**src/rtl/s15850_n460_scan_drv.sv**
```systemverilog
// Scan/state driver for the s15850 n460 cone: accepts a 20-bit pattern, shifts it into the chain,
// captures n460 and returns it. Optional signature register built when S15850_N460_MISR_EN is defined.
module s15850_n460_scan_drv #(
    parameter int                 CNT_W     = 16,
    parameter int                 MISR_W    = 16,
    parameter logic [MISR_W-1:0]  MISR_POLY = 16'hB400
) (
    input  logic              CK,
    input  logic              RST,
    input  logic              pat_valid,
    output logic              pat_ready,
    input  logic [19:0]       pat_data,
    output logic [19:0]       state_q,
    output logic              cone_valid,
    output logic              so,
    input  logic              n460,
    output logic              res_valid,
    input  logic              res_ready,
    output logic              res_bit,
    output logic [CNT_W-1:0]  pat_cnt,
    output logic [MISR_W-1:0] sig,
    input  logic              sig_clr
);

    localparam int NBITS = 20;

    // Handshakes: a transfer happens on a rising CK edge where valid and ready are both high;
    // the sender holds valid and data stable until that edge.
    typedef enum logic [2:0] {
        ST_IDLE    = 3'd0,
        ST_SHIFT   = 3'd1,
        ST_SETTLE  = 3'd2,
        ST_CAPTURE = 3'd3,
        ST_RESP    = 3'd4
    } fsm_e;

    fsm_e               fsm_q, fsm_d;
    logic [NBITS-1:0]   shadow_q, shadow_d;
    logic [NBITS-1:0]   state_d;
    logic [4:0]         k_q, k_d;
    logic               res_bit_q, res_bit_d;
    logic [CNT_W-1:0]   pat_cnt_q, pat_cnt_d;
    logic               pat_ready_q, pat_ready_d;
    logic               cone_valid_q, cone_valid_d;
    logic               res_valid_q, res_valid_d;

    always_comb begin
        fsm_d     = fsm_q;
        shadow_d  = shadow_q;
        state_d   = state_q;
        k_d       = k_q;
        res_bit_d = res_bit_q;
        pat_cnt_d = pat_cnt_q;
        case (fsm_q)
            ST_IDLE: begin
                if (pat_valid && pat_ready_q) begin
                    shadow_d = pat_data;
                    k_d      = 5'd0;
                    fsm_d    = ST_SHIFT;
                end
            end
            ST_SHIFT: begin
                // Bit k enters at the top; after NBITS shifts shadow[0] has reached chain[0].
                state_d = {shadow_q[k_q], state_q[NBITS-1:1]};
                if (k_q == 5'(NBITS - 1)) begin
                    k_d   = 5'd0;
                    fsm_d = ST_SETTLE;
                end else begin
                    k_d = k_q + 5'd1;
                end
            end
            ST_SETTLE: begin
                fsm_d = ST_CAPTURE;
            end
            ST_CAPTURE: begin
                res_bit_d = n460;
                if (pat_cnt_q != {CNT_W{1'b1}}) begin
                    pat_cnt_d = pat_cnt_q + 1'b1;
                end
                fsm_d = ST_RESP;
            end
            ST_RESP: begin
                if (res_ready && res_valid_q) begin
                    fsm_d = ST_IDLE;
                end
            end
            default: begin
                fsm_d = ST_IDLE;
            end
        endcase

        // Flag outputs are registered from the next state so they line up with fsm_q.
        pat_ready_d  = (fsm_d == ST_IDLE);
        cone_valid_d = (fsm_d == ST_SETTLE) || (fsm_d == ST_CAPTURE) || (fsm_d == ST_RESP);
        res_valid_d  = (fsm_d == ST_RESP);
    end

    always_ff @(posedge CK) begin
        if (RST) begin
            fsm_q        <= ST_IDLE;
            shadow_q     <= '0;
            state_q      <= '0;
            k_q          <= 5'd0;
            res_bit_q    <= 1'b0;
            pat_cnt_q    <= '0;
            pat_ready_q  <= 1'b0;
            cone_valid_q <= 1'b0;
            res_valid_q  <= 1'b0;
        end else begin
            fsm_q        <= fsm_d;
            shadow_q     <= shadow_d;
            state_q      <= state_d;
            k_q          <= k_d;
            res_bit_q    <= res_bit_d;
            pat_cnt_q    <= pat_cnt_d;
            pat_ready_q  <= pat_ready_d;
            cone_valid_q <= cone_valid_d;
            res_valid_q  <= res_valid_d;
        end
    end

    assign pat_ready  = pat_ready_q;
    assign cone_valid = cone_valid_q;
    assign res_valid  = res_valid_q;
    assign res_bit    = res_bit_q;
    assign pat_cnt    = pat_cnt_q;
    assign so         = state_q[0];

`ifdef S15850_N460_MISR_EN
    logic [MISR_W-1:0] sig_q, sig_d;

    // Galois MISR folding n460 into the LSB; an explicit clear beats a same-cycle capture.
    always_comb begin
        sig_d = sig_q;
        if (sig_clr) begin
            sig_d = '0;
        end else if (fsm_q == ST_CAPTURE) begin
            sig_d = {sig_q[MISR_W-2:0], 1'b0}
                  ^ (sig_q[MISR_W-1] ? MISR_POLY : {MISR_W{1'b0}})
                  ^ {{(MISR_W-1){1'b0}}, n460};
        end
    end

    always_ff @(posedge CK) begin
        if (RST) begin
            sig_q <= '0;
        end else begin
            sig_q <= sig_d;
        end
    end

    assign sig = sig_q;
`else
    logic unused_misr;
    assign unused_misr = &{1'b0, sig_clr, MISR_POLY};
    assign sig         = '0;
`endif

endmodule

```
**config.mk**
```make
export PLATFORM = ihp-sg13g2
export DESIGN_NAME = s15850_n460_scan_drv
export DESIGN_NICKNAME = d
export VERILOG_FILES = /design/src/rtl/s15850_n460_scan_drv.sv
export SDC_FILE = /design/constraint.sdc
export NUM_CORES = 1
export LEC_CHECK = 0
export CAP_MARGIN = 20
export CORE_ASPECT_RATIO = 1.1
export CORE_MARGIN = 22
export CORE_UTILIZATION = 64
export CTS_CLUSTER_SIZE = 8
export DETAILED_ROUTE_END_ITERATION = 8
export DONT_BUFFER_PORTS = 1
export PLACE_DENSITY = 0.88
export SYNTH_ARGS = -nofsm -noshare
export SYNTH_HDL_FRONTEND = slang
export SYNTH_SLANG_ARGS = --single-unit
```
**constraint.sdc**
```tcl
create_clock -name CK -period 2.1 [get_ports CK]
set_input_delay 0.21 -clock CK [delete_from_list [all_inputs] [get_ports CK]]
set_output_delay 0.21 -clock CK [all_outputs]
set_load 0.02 [all_outputs]
```
; Word-level counts from Yosys, hierarchy flattened
; Index checks and enable logic that the tools add are counted.
[classes]
add_sub_neg = 2
n_mux = 9
reduce_logical = 10
mul = 0
eq_ne = 10
n_shift = 0
bitwise = 0
div_mod_pow = 0
magnitude_cmp = 1
[ops]
columns = cell, n
row1 = $add A16 B1 Y16 const B, 1
row2 = $ne A16 B16 Y1 const B, 1
row3 = $pmux W3 S5, 1
row4 = $eq A3 B2 Y1 const B, 4
row5 = $mux W5, 2
row6 = $pmux W5 S2, 1
row7 = $mux W3, 3
row8 = $eq A3 B3 Y1 const B, 2
row9 = $logic_not A3 Y1, 2
row10 = $lt A5 B6 Y1 const B, 1
row11 = $reduce_and A2 Y1, 3
row12 = $add A5 B1 Y5 const B, 1
row13 = $bmux W1 S5, 1
row14 = $eq A5 B5 Y1 const B, 1
row15 = $eq A3 B1 Y1 const B, 1
row16 = $logic_and A1 B1 Y1, 2
row17 = $logic_or A1 B1 Y1, 2
row18 = $ne A2 B2 Y1 const B, 1
row19 = $reduce_bool A2 Y1, 1
row20 = $mux W1, 1
[word_totals]
ff_bits = 68
word_cells = 41
n_memories = 0
out_inout_bits = 57
input_bits = 26
mem_bits_ro = 0
ram_bits = 0
latch_bits = 0

; Logic depth before layout (Yosys ltp)
; Gate-level depths: netlist of run 1.
[depth]
word_depth = 6
ltp_mapped = 7

; Worst setup path before layout of run 1
; Ideal clock, no wire load.
[synth_timing]
path_kind = register to register
from = reg pat_cnt_q[2], in the netlist pat_cnt[2]
to = reg pat_cnt_q[13], in the netlist pat_cnt[13]
setup_time_ps = 124
n_path_buf = 0
t_arrival_ps = 990
path_stages_with_launch = 6
path_slack_ps = 986
path_cell_list = dfrbpq_1 nand4_1 or3_2 nor4_1 xnor2_1 nor2_1
[synth_between]
elab_chain_cells = 2
[synth_rtl]
columns = element, line_no
row1 = from (decl), 42  ; logic [CNT_W-1:0] pat_cnt_q, pat_cnt_d;
row2 = from (signal assigned), 115  ; pat_cnt_q <= pat_cnt_d;
row3 = "parallel branches: the longest is 2 deep, another holds $add A16 B1 Y16", n/a
; Several ways; the timed one is not identified.
; A chain may end at the register's enable or synchronous reset.

; Final worst setup path of run 1
[layout_timing]
from = reg fsm_q[2]
to = reg shadow_q[1]
[layout_between]
elab_chain_cells = 2
[layout_rtl]
columns = element, line_no
row1 = from (decl), 37  ; fsm_e fsm_q, fsm_d;
row2 = from (signal assigned), 110  ; fsm_q <= fsm_d;
row3 = $logic_not A3 Y1, 54  ; case (fsm_q)
row4 = $reduce_and A2 Y1 (no source line), n/a
row5 = to (signal assigned), 111  ; shadow_q <= shadow_d;
row6 = to (decl), 38  ; logic [NBITS-1:0] shadow_q, shadow_d;
; No other way between the ends.

==> results of run 1 <==
-- power by group through the flow --
stage               Sequential (uW)  Combinational [uW]  Clock (uW)
finish                         1770                 156         949
global route                   1770                 172        1020
CTS                            1770                 142         964
detailed placement             1790                 105           0
global placement               1790                 104           0
floorplan                      1780                 110           0
-- worst paths after layout --
| path | start | endpoint | slack (ps) | cells after the start |
|---|---|---|---|---|
| min | res_ready | fsm_q[2]$_SDFF_PP0_ | 60 | 2 |
| max reg2reg | fsm_q[2]$_SDFF_PP0_ | shadow_q[1]$_SDFFE_PP0P_ | 460 | 6 |
| min reg2reg | shadow_q[4]$_SDFFE_PP0P_ | shadow_q[4]$_SDFFE_PP0P_ | 300 | 2 |
| max | fsm_q[2]$_SDFF_PP0_ | shadow_q[1]$_SDFFE_PP0P_ | 460 | 6 |
-- flip-flops by register name, summed over array words and instances, names as in the netlist --
register / flops
fsm_q: 3
shadow_q: 20
pat_cnt: 16
state_q: 20
pat_ready: 1
k_q: 5
cone_valid: 1
res_bit: 1
-- repair_timing --
action                    in CTS  in global routing
hold buffers                  22                  0
hold endpoints to repair      65                  0
gates resized for setup        0                  0
-- layout by cell type, fill, tap and decap left out, drive strengths merged, types with 7 or more instances in the layout --
cell,n
a21oi,55
buf,43
dfrbpq,67
dlygate4sd3,22
inv,20
mux2,8
nand2,87
nand2b,7
nor2,28
nor3,10
nor4,7
o21ai,14
tiehi,67
tielo,16
xnor2,7
-- layer usage --
metal | track usage [%] | vias up | routed length, um
Metal3 | 11.8 | 112 | 4730
Metal1 | - | 1456 | -
Metal2 | 21.4 | 1273 | 6260
Metal4 | 0 | 0 | 517
Metal5 | 0 | - | 0
-- final cells by class --
type                    instances  share of cell area (%)
tie cells                      83                    8.21
clock buffers                  17                    5.34
multi-input cells             263                    32.8
inverters                       7                   0.519
clock inverters                13                   0.964
repair buffers                 48                    7.47
flip-flops and latches         67                    44.7
-- synthesized netlist by cell type, types with 2 or more instances --
master	count
nand4_1	6
buf_4	2
nand3_1	6
a21oi_1	55
nand3b_1	5
buf_2	8
nand2b_1	7
nor2b_1	5
o21ai_1	14
nor3_1	10
and2_1	4
or3_1	4
nor4_1	7
inv_1	7
dfrbpq_1	67
nand2_1	87
nor2_1	28
mux2_1	8
buf_1	29
and3_1	3
xnor2_1	7
-- worst max-delay path: cells and delay by family (launching register included) --
kind	cells	cell delay, ps
compound gates	1	60
buf+inv	3	710
flops	1	280
simple gates	2	470
-- logic make-up (layout without fill, tap and decap cells) --
logic type	count (synthesis)	after routing	share of synthesized area, %
xor gates and xnor gates	8	8	1.91
DFF	67	67	54.0
buffers and inverters	47	85	6.15
muxes	9	9	3.02
AOI/OAI and AO/OA	70	70	10.5
and+or+nand+nor	176	176	24.2
other	2	83	0.239
-- through the flow --
step / hold WS [ps] / cell area, um2
after floorplan: 277 / 6660
after global placement: 282 / 6440
after detailed placement: 286 / 6440
after CTS: 42.0 / 7260
after global routing: 36.4 / 7340
final: 58.5 / 7340
==> metrics.txt, run 1 <==
grt ovf 0; I/O pins 83; Comb power frac 5.4%; number of distinct library cells after synthesis 31; routed len/inst 23.1 um; Routed WL 11.5 mm; Hold Path Class in -> reg; Post-CTS Setup Bufs 0; number of global-route vias before repair 2731; share of the synthesized area in the top cell type 54.0%; DIE AREA 20000 um2; Yosys top cell by area dfrbpq_1; Worst-path clk slew 30 ps; Power Total 2870 uW; sw frac 16.2%; TritonCTS clock tree built; global-route wire length before repair 17.8 mm; DRT Pass-1 Iters 4; Worst-Skew Late Latency 330 ps; max_slew headroom 80.9%; Nets 513; core area 9100 um2; Initial DRC Count 238; clock buffer count from CTS 17; root buffer cell buf_4; status complete, but fails checks; Via Count 2841; CP max stage delay 410 ps; buffers added on ports 0; PnR worst setup slack 458 ps; Setup crit start kind register; maximum clock rate 609 MHz; Starting Density 66.7%; final hold vios 0; Clock Sinks 67; Cell Pwr Density 392 nW/um2; Ys Warns 1; Global Route Usage Sum 7.98%; Core Rows 26; syn avg cell area 16.0 um2; setup_tns 0 ps; Final Skew 5.97 ps; critical path required time 2310 ps; number of synthesized register bits 67; cell-internal power 2410 uW; final period utilization 78.2%; Via density 5.70; Sw Pwr 466 uW; RSZ-0062 raised after global routing no; Die Y-Extent 146 um; min Tclk post-route 1640 ps; Layout area overhead 20.8%; sequential share of power 61.6%; largest net degree at the start of global routing 66; H-Tree Level Count 4; post-layout util 80.6%; share of cells above drive strength 1 3.82%; # diodes 0; CP Capture Type register; count of final setup violators 0; peak supply drop 3.90 mV; Area contributors post-synth dfrbpq_1, nand2_1, a21oi_1; worst slack at placement 680 ps; Storage cell area 3280 um2; GPL Wtd Cong 0.532; Detail Route Antenna Nets 0; initial antenna violation count 0; Non-Filler Instances 498; DP Cell Count 435; Max Slew Vio Count 0; num tapcells 0; leak pwr 0.155 uW; slowest cell on the critical path nand4_1; Layout fillers 347; worst-case clock buffer depth 2; Max Cap Viol 0; failing checks fanout limit; pins over their fanout limit 1; cell area after synthesis 6070 um2; cell breakdown of the critical path inv_1 -> nand4_1 -> buf_1 -> nand2_1 -> a21oi_1 -> dlygate4sd3_1; Gate Count Post-Synth 379; crit path DAT 1850 ps; clock network power share 33.0%; crit path max fanout 8; Primary FF master, synth dfrbpq_1; drc violations 0; area of the multi-input gates 2400 um2; Die W 137 um; Seq/Total Area, Yosys 54.0%; crit path kind reg -> reg; HPWL Detailed 7.82 mm; Worst-Margin Slew 478 ps
Power figures use the tool's default switching activity.
==> run 2: changes to the inputs <==
CORE_UTILIZATION = 56   (was 64)
PLACE_DENSITY = 0.82   (was 0.88)
clock period = 1.46 ns   (was 2.1 ns; I/O delays follow)
==> run 2 against run 1 <==
Effect of this change: the run still ends with fanout limit unresolved; global-route usage is 0.49 points lower; flip-flop and latch count stayed put; final cell count is 2.2% higher; utilization is 9.4 points lower; largest cell class unchanged.
==> metrics.txt, run 2 (synthesized netlist as in run 1, its figures left out) <==
core area 10500 um2 (+15%); crit path max fanout 5 (-3); GPL Wtd Cong 0.524 (-1.5%); CP max stage delay 340 ps (-70 ps); leak pwr 0.231 uW (+49%); Detail Route Antenna Nets 0 (unchanged); initial antenna violation count 0 (unchanged); max_slew headroom 86.4% (+5.5 points); most frequent cells in the layout nand2_1, dfrbpq_1, tiehi; Die W 143 um (+4.7%); Sw Pwr 686 uW (+47%); Post-CTS Setup Bufs 0 (unchanged); cell mode on critical path nor3_1; I/O pins 83 (unchanged); Cell Pwr Density 558 nW/um2 (+42%); critical path required time 1680 ps (-630 ps); status complete, but fails checks; global-route wire length before repair 18.2 mm (+1.9%); min Tclk post-route 1310 ps (-328 ps); Final Cell Area 7450 um2 (+1.5%); share of cells above drive strength 1 4.32% (+0.51 points); Starting Density 58.0% (-8.7 points); Worst-Skew Late Latency 340 ps (about the same); Routed WL 11.9 mm (+2.9%); largest net degree at the start of global routing 67 (+1.5%); sequential share of power 61.3% (-0.3 points); CP Capture Type register; Metal2 Routed Length 6.81 mm (+8.7%); pins over their fanout limit 1 (unchanged); crit path kind reg -> reg; Hold Path Class in -> reg; final hold vios 0 (unchanged); DRT Pass-1 Iters 4 (unchanged); failing checks fanout limit; count of final setup violators 0 (unchanged); most common cell after layout, fill and taps aside nand2_1; grt ovf 0 (unchanged); maximum clock rate 761 MHz (+25%); slowest cell on the critical path nor3_1; Max Slew Vio Count 0 (unchanged); cell-internal power 3470 uW (+44%); # diodes 0 (unchanged); Final Skew 4.54 ps (-1.42 ps); Routed Metal3 length 4.78 mm (+0.89%); worst-case clock buffer depth 2 (unchanged); final period utilization 90.0% (+12 points); cell breakdown of the critical path nand4_1 -> nor3_1 -> and2_1 -> and3_1 -> nor3_1; HPWL Detailed 8.16 mm (+4.4%); clock network power share 33.3% (+0.3 points); num tapcells 0 (unchanged); H-Tree Level Count 4 (unchanged); setup_tns 0 ps (unchanged); crit path DAT 1530 ps (-320 ps); Nets 524 (+2.1%); Layout area overhead 22.6%; Worst path top cell family by delay simple AND/OR/NAND/NOR gates; clock buffer count from CTS 17 (unchanged); Worst-Margin Slew 340 ps (-138 ps); Clock Sinks 67 (unchanged); Max Cap Viol 0 (unchanged); crit path buf inv count 0 (-3); DIE AREA 22000 um2 (+9.7%); root buffer cell buf_4; TritonCTS clock tree built; Via Count 2769 (-2.5%); placed instance area 6510 um2 (+1.2%); Initial DRC Count 143 (-40%); Comb power frac 5.5% (about the same); drc violations 0 (unchanged); Via density 5.44 (-4.6%); Global Route Usage Sum 7.49% (-0.49 points); buffers added on ports 0 (unchanged); Setup crit start kind register; Metal4 wire length 267 um (-48%); Die Y-Extent 153 um (+4.8%); Worst-path clk slew 30 ps (about the same); peak supply drop 6.88 mV (+76%); RSZ-0062 raised after global routing no; Core Rows 28 (+7.7%); sw frac 16.5% (+0.30 points); number of global-route vias before repair 2785 (+2.0%); routed len/inst 23.3 um (+0.71%)
## run 2: cell count changes in the layout (fill, tap and decap cells not counted)
cell,change
buf_2,+2
nor3_2,+1
dlygate4sd3_1,+2
nor3_1,-1
buf_1,+7
## run 2: timing repair
item	in CTS	in global routing
resized for setup	0	1
endpoints found under the setup margin	0	1
endpoints found under the hold margin	66	0
hold buffers	24	0
## run 2: metrics by stage
stage | instances | worst slack, ps | util [%] | total power [uW] | hold slack [ps]
floorplan | 460 | 346 | - | 2720 | 252
detailed placement | 445 | 158 | 62.2 | 2730 | 226
CTS | 499 | 19.2 | 70.4 | 4160 | 103
global placement | 445 | 223 | 62.2 | 2720 | 223
global route | 509 | 5.78 | 71.2 | 4280 | 124
finish | 509 | 146 | 71.2 | 4160 | 116
## run 2: layout make-up
cell class | count | area (um2)
sequential | 67 | 3280
fill | 471 | 3020
multi-input combinational | 263 | 2410
timing repair buffer | 59 | 650
tie | 83 | 602
clock buffer | 17 | 392
clock inverter | 13 | 70.8
inverter | 7 | 38.1
## run 2: path summary, 6_finish.rpt
kind                              from                         to  slack, ps  cells past startpoint
max reg2reg    pat_cnt[1]$_SDFFE_PP0P_    pat_cnt[7]$_SDFFE_PP0P_        150                      5
max            pat_cnt[1]$_SDFFE_PP0P_    pat_cnt[7]$_SDFFE_PP0P_        150                      5
min reg2reg  shadow_q[17]$_SDFFE_PP0P_  shadow_q[17]$_SDFFE_PP0P_        300                      2
min                                RST   state_q[19]$_SDFFE_PP0P_        120                      4
## run 2: power groups by stage
| stage | clock network [uW] | registers [uW] | logic [uW] |
|---|---|---|---|
| after floorplan | 0 | 2570 | 158 |
| after global routing | 1480 | 2550 | 251 |
| after detailed placement | 0 | 2570 | 155 |
| after CTS | 1400 | 2550 | 212 |
| after global placement | 0 | 2570 | 151 |
| final | 1380 | 2550 | 227 |
## run 2: worst min-delay path, cell delays in order
cell,delay [ps]
nor2_1,20
o21ai_1,60
nor4_1,50
or3_1,140
## run 2: routing by layer
| layer | vias up | part of all wire (%) | GRT usage [%] |
|---|---|---|---|
| Metal1 | 1471 | - | - |
| Metal2 | 1239 | 57 | 20.4 |
| Metal3 | 59 | 40 | 10.6 |
| Metal4 | 0 | 2.3 | 0 |
| Metal5 | - | 0 | 0 |
==> run 3: changes to the inputs <==
CAP_MARGIN = 40   (was 20)
CORE_UTILIZATION = 45   (was 56)
PLACE_DENSITY = 0.69   (was 0.82)
==> run 3 against run 2 <==
Effect of this change: the flow still finishes with violations (fanout limit); sequential share of layout area hardly changed; cell area is essentially flat; setup slack gained 46 ps; critical endpoint unchanged.
==> metrics.txt, run 3 (synthesized netlist as in run 1, its figures left out) <==
status complete, but fails checks; failing checks fanout limit; most frequent cells in the layout nand2_1, dfrbpq_1, tiehi; crit path buf inv count 0 (unchanged); Clock Sinks 67 (unchanged); Comb power frac 5.4% (about the same); critical path required time 1680 ps (about the same); initial antenna violation count 0 (unchanged); Worst-path clk slew 30 ps (about the same); crit path kind reg -> reg; Worst-Skew Late Latency 340 ps (about the same); Nets 526 (+0.38%); most common cell after layout, fill and taps aside nand2_1; share of cells above drive strength 1 3.72% (-0.60 points); Storage cell area 3280 um2 (unchanged); final hold vios 0 (unchanged); clock buffer count from CTS 17 (unchanged); Global Route Usage Sum 6.00% (-1.5 points); Detail Route Antenna Nets 0 (unchanged); I/O pins 83 (unchanged); buffers added on ports 0 (unchanged); clock network power share 33.1% (-0.2 points); Final Skew 7.14 ps (+2.59 ps); Die Y-Extent 166 um (+8.2%); Die W 155 um (+8.0%); cell breakdown of the critical path nand4_1 -> nor3_1 -> and2_1 -> and3_1 -> nor3_1; HPWL Detailed 7.95 mm (-2.6%); Starting Density 45.5% (-13 points); pins over their fanout limit 1 (unchanged); Layout area overhead 22.6% (about the same); DRT Pass-1 Iters 4 (unchanged); Max Cap Viol 0 (unchanged); count of final setup violators 0 (unchanged); root buffer cell buf_4; peak supply drop 5.27 mV (-23%); grt ovf 0 (unchanged); Worst-Margin Slew 317 ps (-22.8 ps); CP Capture Type register; sequential share of power 61.5% (+0.2 points); largest net degree at the start of global routing 67 (unchanged); CP max stage delay 310 ps (-30 ps); # diodes 0 (unchanged); crit path DAT 1480 ps (-50 ps); worst-case clock buffer depth 2 (unchanged); maximum clock rate 789 MHz (+3.6%); slowest cell on the critical path nor3_1; Cell Pwr Density 555 nW/um2 (-0.50%); Via density 5.17 (-4.9%); Via Count 2643 (-4.6%); number of global-route vias before repair 2721 (-2.3%); RSZ-0062 raised after global routing no; post-layout util 55.8% (-15 points); DIE AREA 25700 um2 (+17%); Layout fillers 768 (+63%); min Tclk post-route 1270 ps (-45.7 ps); WHS 121 ps (+5.36 ps); crit path max fanout 5 (unchanged); drc violations 0 (unchanged); setup_tns 0 ps (unchanged); Routed WL 11.1 mm (-6.7%); Setup crit start kind register; num tapcells 0 (unchanged); cell mode on critical path nor3_1; Hold Path Class in -> reg; max_slew headroom 87.4% (+0.91 points); Core Rows 32 (+14%); Post-CTS Setup Bufs 0 (unchanged); Sw Pwr 668 uW (-2.7%); sw frac 16.1% (-0.38 points); Max Slew Vio Count 0 (unchanged); GPL Wtd Cong 0.501 (-4.4%); TritonCTS clock tree built; Worst path top cell family by delay simple AND/OR/NAND/NOR gates; global-route wire length before repair 17.3 mm (-4.9%); core area 13400 um2 (+28%); post-CTS sizing 0 (unchanged); final period utilization 86.8% (-3.1 points); routed len/inst 21.6 um (-7.1%); area of the multi-input gates 2400 um2 (-0.30%); cell-internal power 3470 uW (about the same); H-Tree Level Count 4 (unchanged); Initial DRC Count 129 (-9.8%); leak pwr 0.397 uW (+72%); cts hold-fix bufs 24 (unchanged)
run 3: cell types whose count changed in the layout (fill, tap and decap cells not counted):
cell,change
buf_1,+4
buf_2,-2
nor3_1,+1
nor3_2,-1
run 3: through the flow:
step / worst slack (ps) / cells / cell area [um2] / power, uW
after detailed placement: 186 / 447 / 6520 / 2730
after global placement: 219 / 447 / 6520 / 2720
after global routing: 42.7 / 511 / 7450 / 4280
after floorplan: 346 / 460 / 6660 / 2720
after CTS: 3.23 / 501 / 7380 / 4170
final: 192 / 511 / 7450 / 4140
run 3: worst paths after layout:
| kind | startpoint | slack (ps) | cells past startpoint | end |
|---|---|---|---|---|
| setup / recovery | pat_cnt[3]$_SDFFE_PP0P_ | 190 | 5 | pat_cnt[7]$_SDFFE_PP0P_ |
| hold / removal | RST | 120 | 4 | state_q[19]$_SDFFE_PP0P_ |
| setup reg to reg | pat_cnt[3]$_SDFFE_PP0P_ | 190 | 5 | pat_cnt[7]$_SDFFE_PP0P_ |
| hold reg to reg | shadow_q[8]$_SDFFE_PP0P_ | 300 | 2 | shadow_q[8]$_SDFFE_PP0P_ |
run 3: per-layer routing:
layer   track usage, %  up-vias  routed length (um)
Metal1               -     1479                   -
Metal2            15.6     1127                6340
Metal3            9.11       37                4560
Metal4               0        0                 164
Metal5               0        -                   0
run 3: power by group through the flow:
stage / logic, uW / clock network, uW / registers (uW)
2_1_floorplan: 158 / 0 / 2570
3_3_place_gp: 154 / 0 / 2570
3_5_place_dp: 155 / 0 / 2570
4_1_cts: 212 / 1420 / 2550
5_1_grt: 251 / 1480 / 2550
6_report: 222 / 1370 / 2550
run 3: layout make-up:
class / count / share of cell area [%]
inverters: 7 / 0.511
clock buffers: 17 / 5.26
repair buffers: 61 / 8.87
tie cells: 83 / 8.09
clock inverters: 13 / 0.950
flip-flops and latches: 67 / 44.1
multi-input cells: 263 / 32.3
run 3: worst min-delay path: stages:
cell     delay (ps)
nor2_1           30
o21ai_1          50
nor4_1           50
or3_1           140
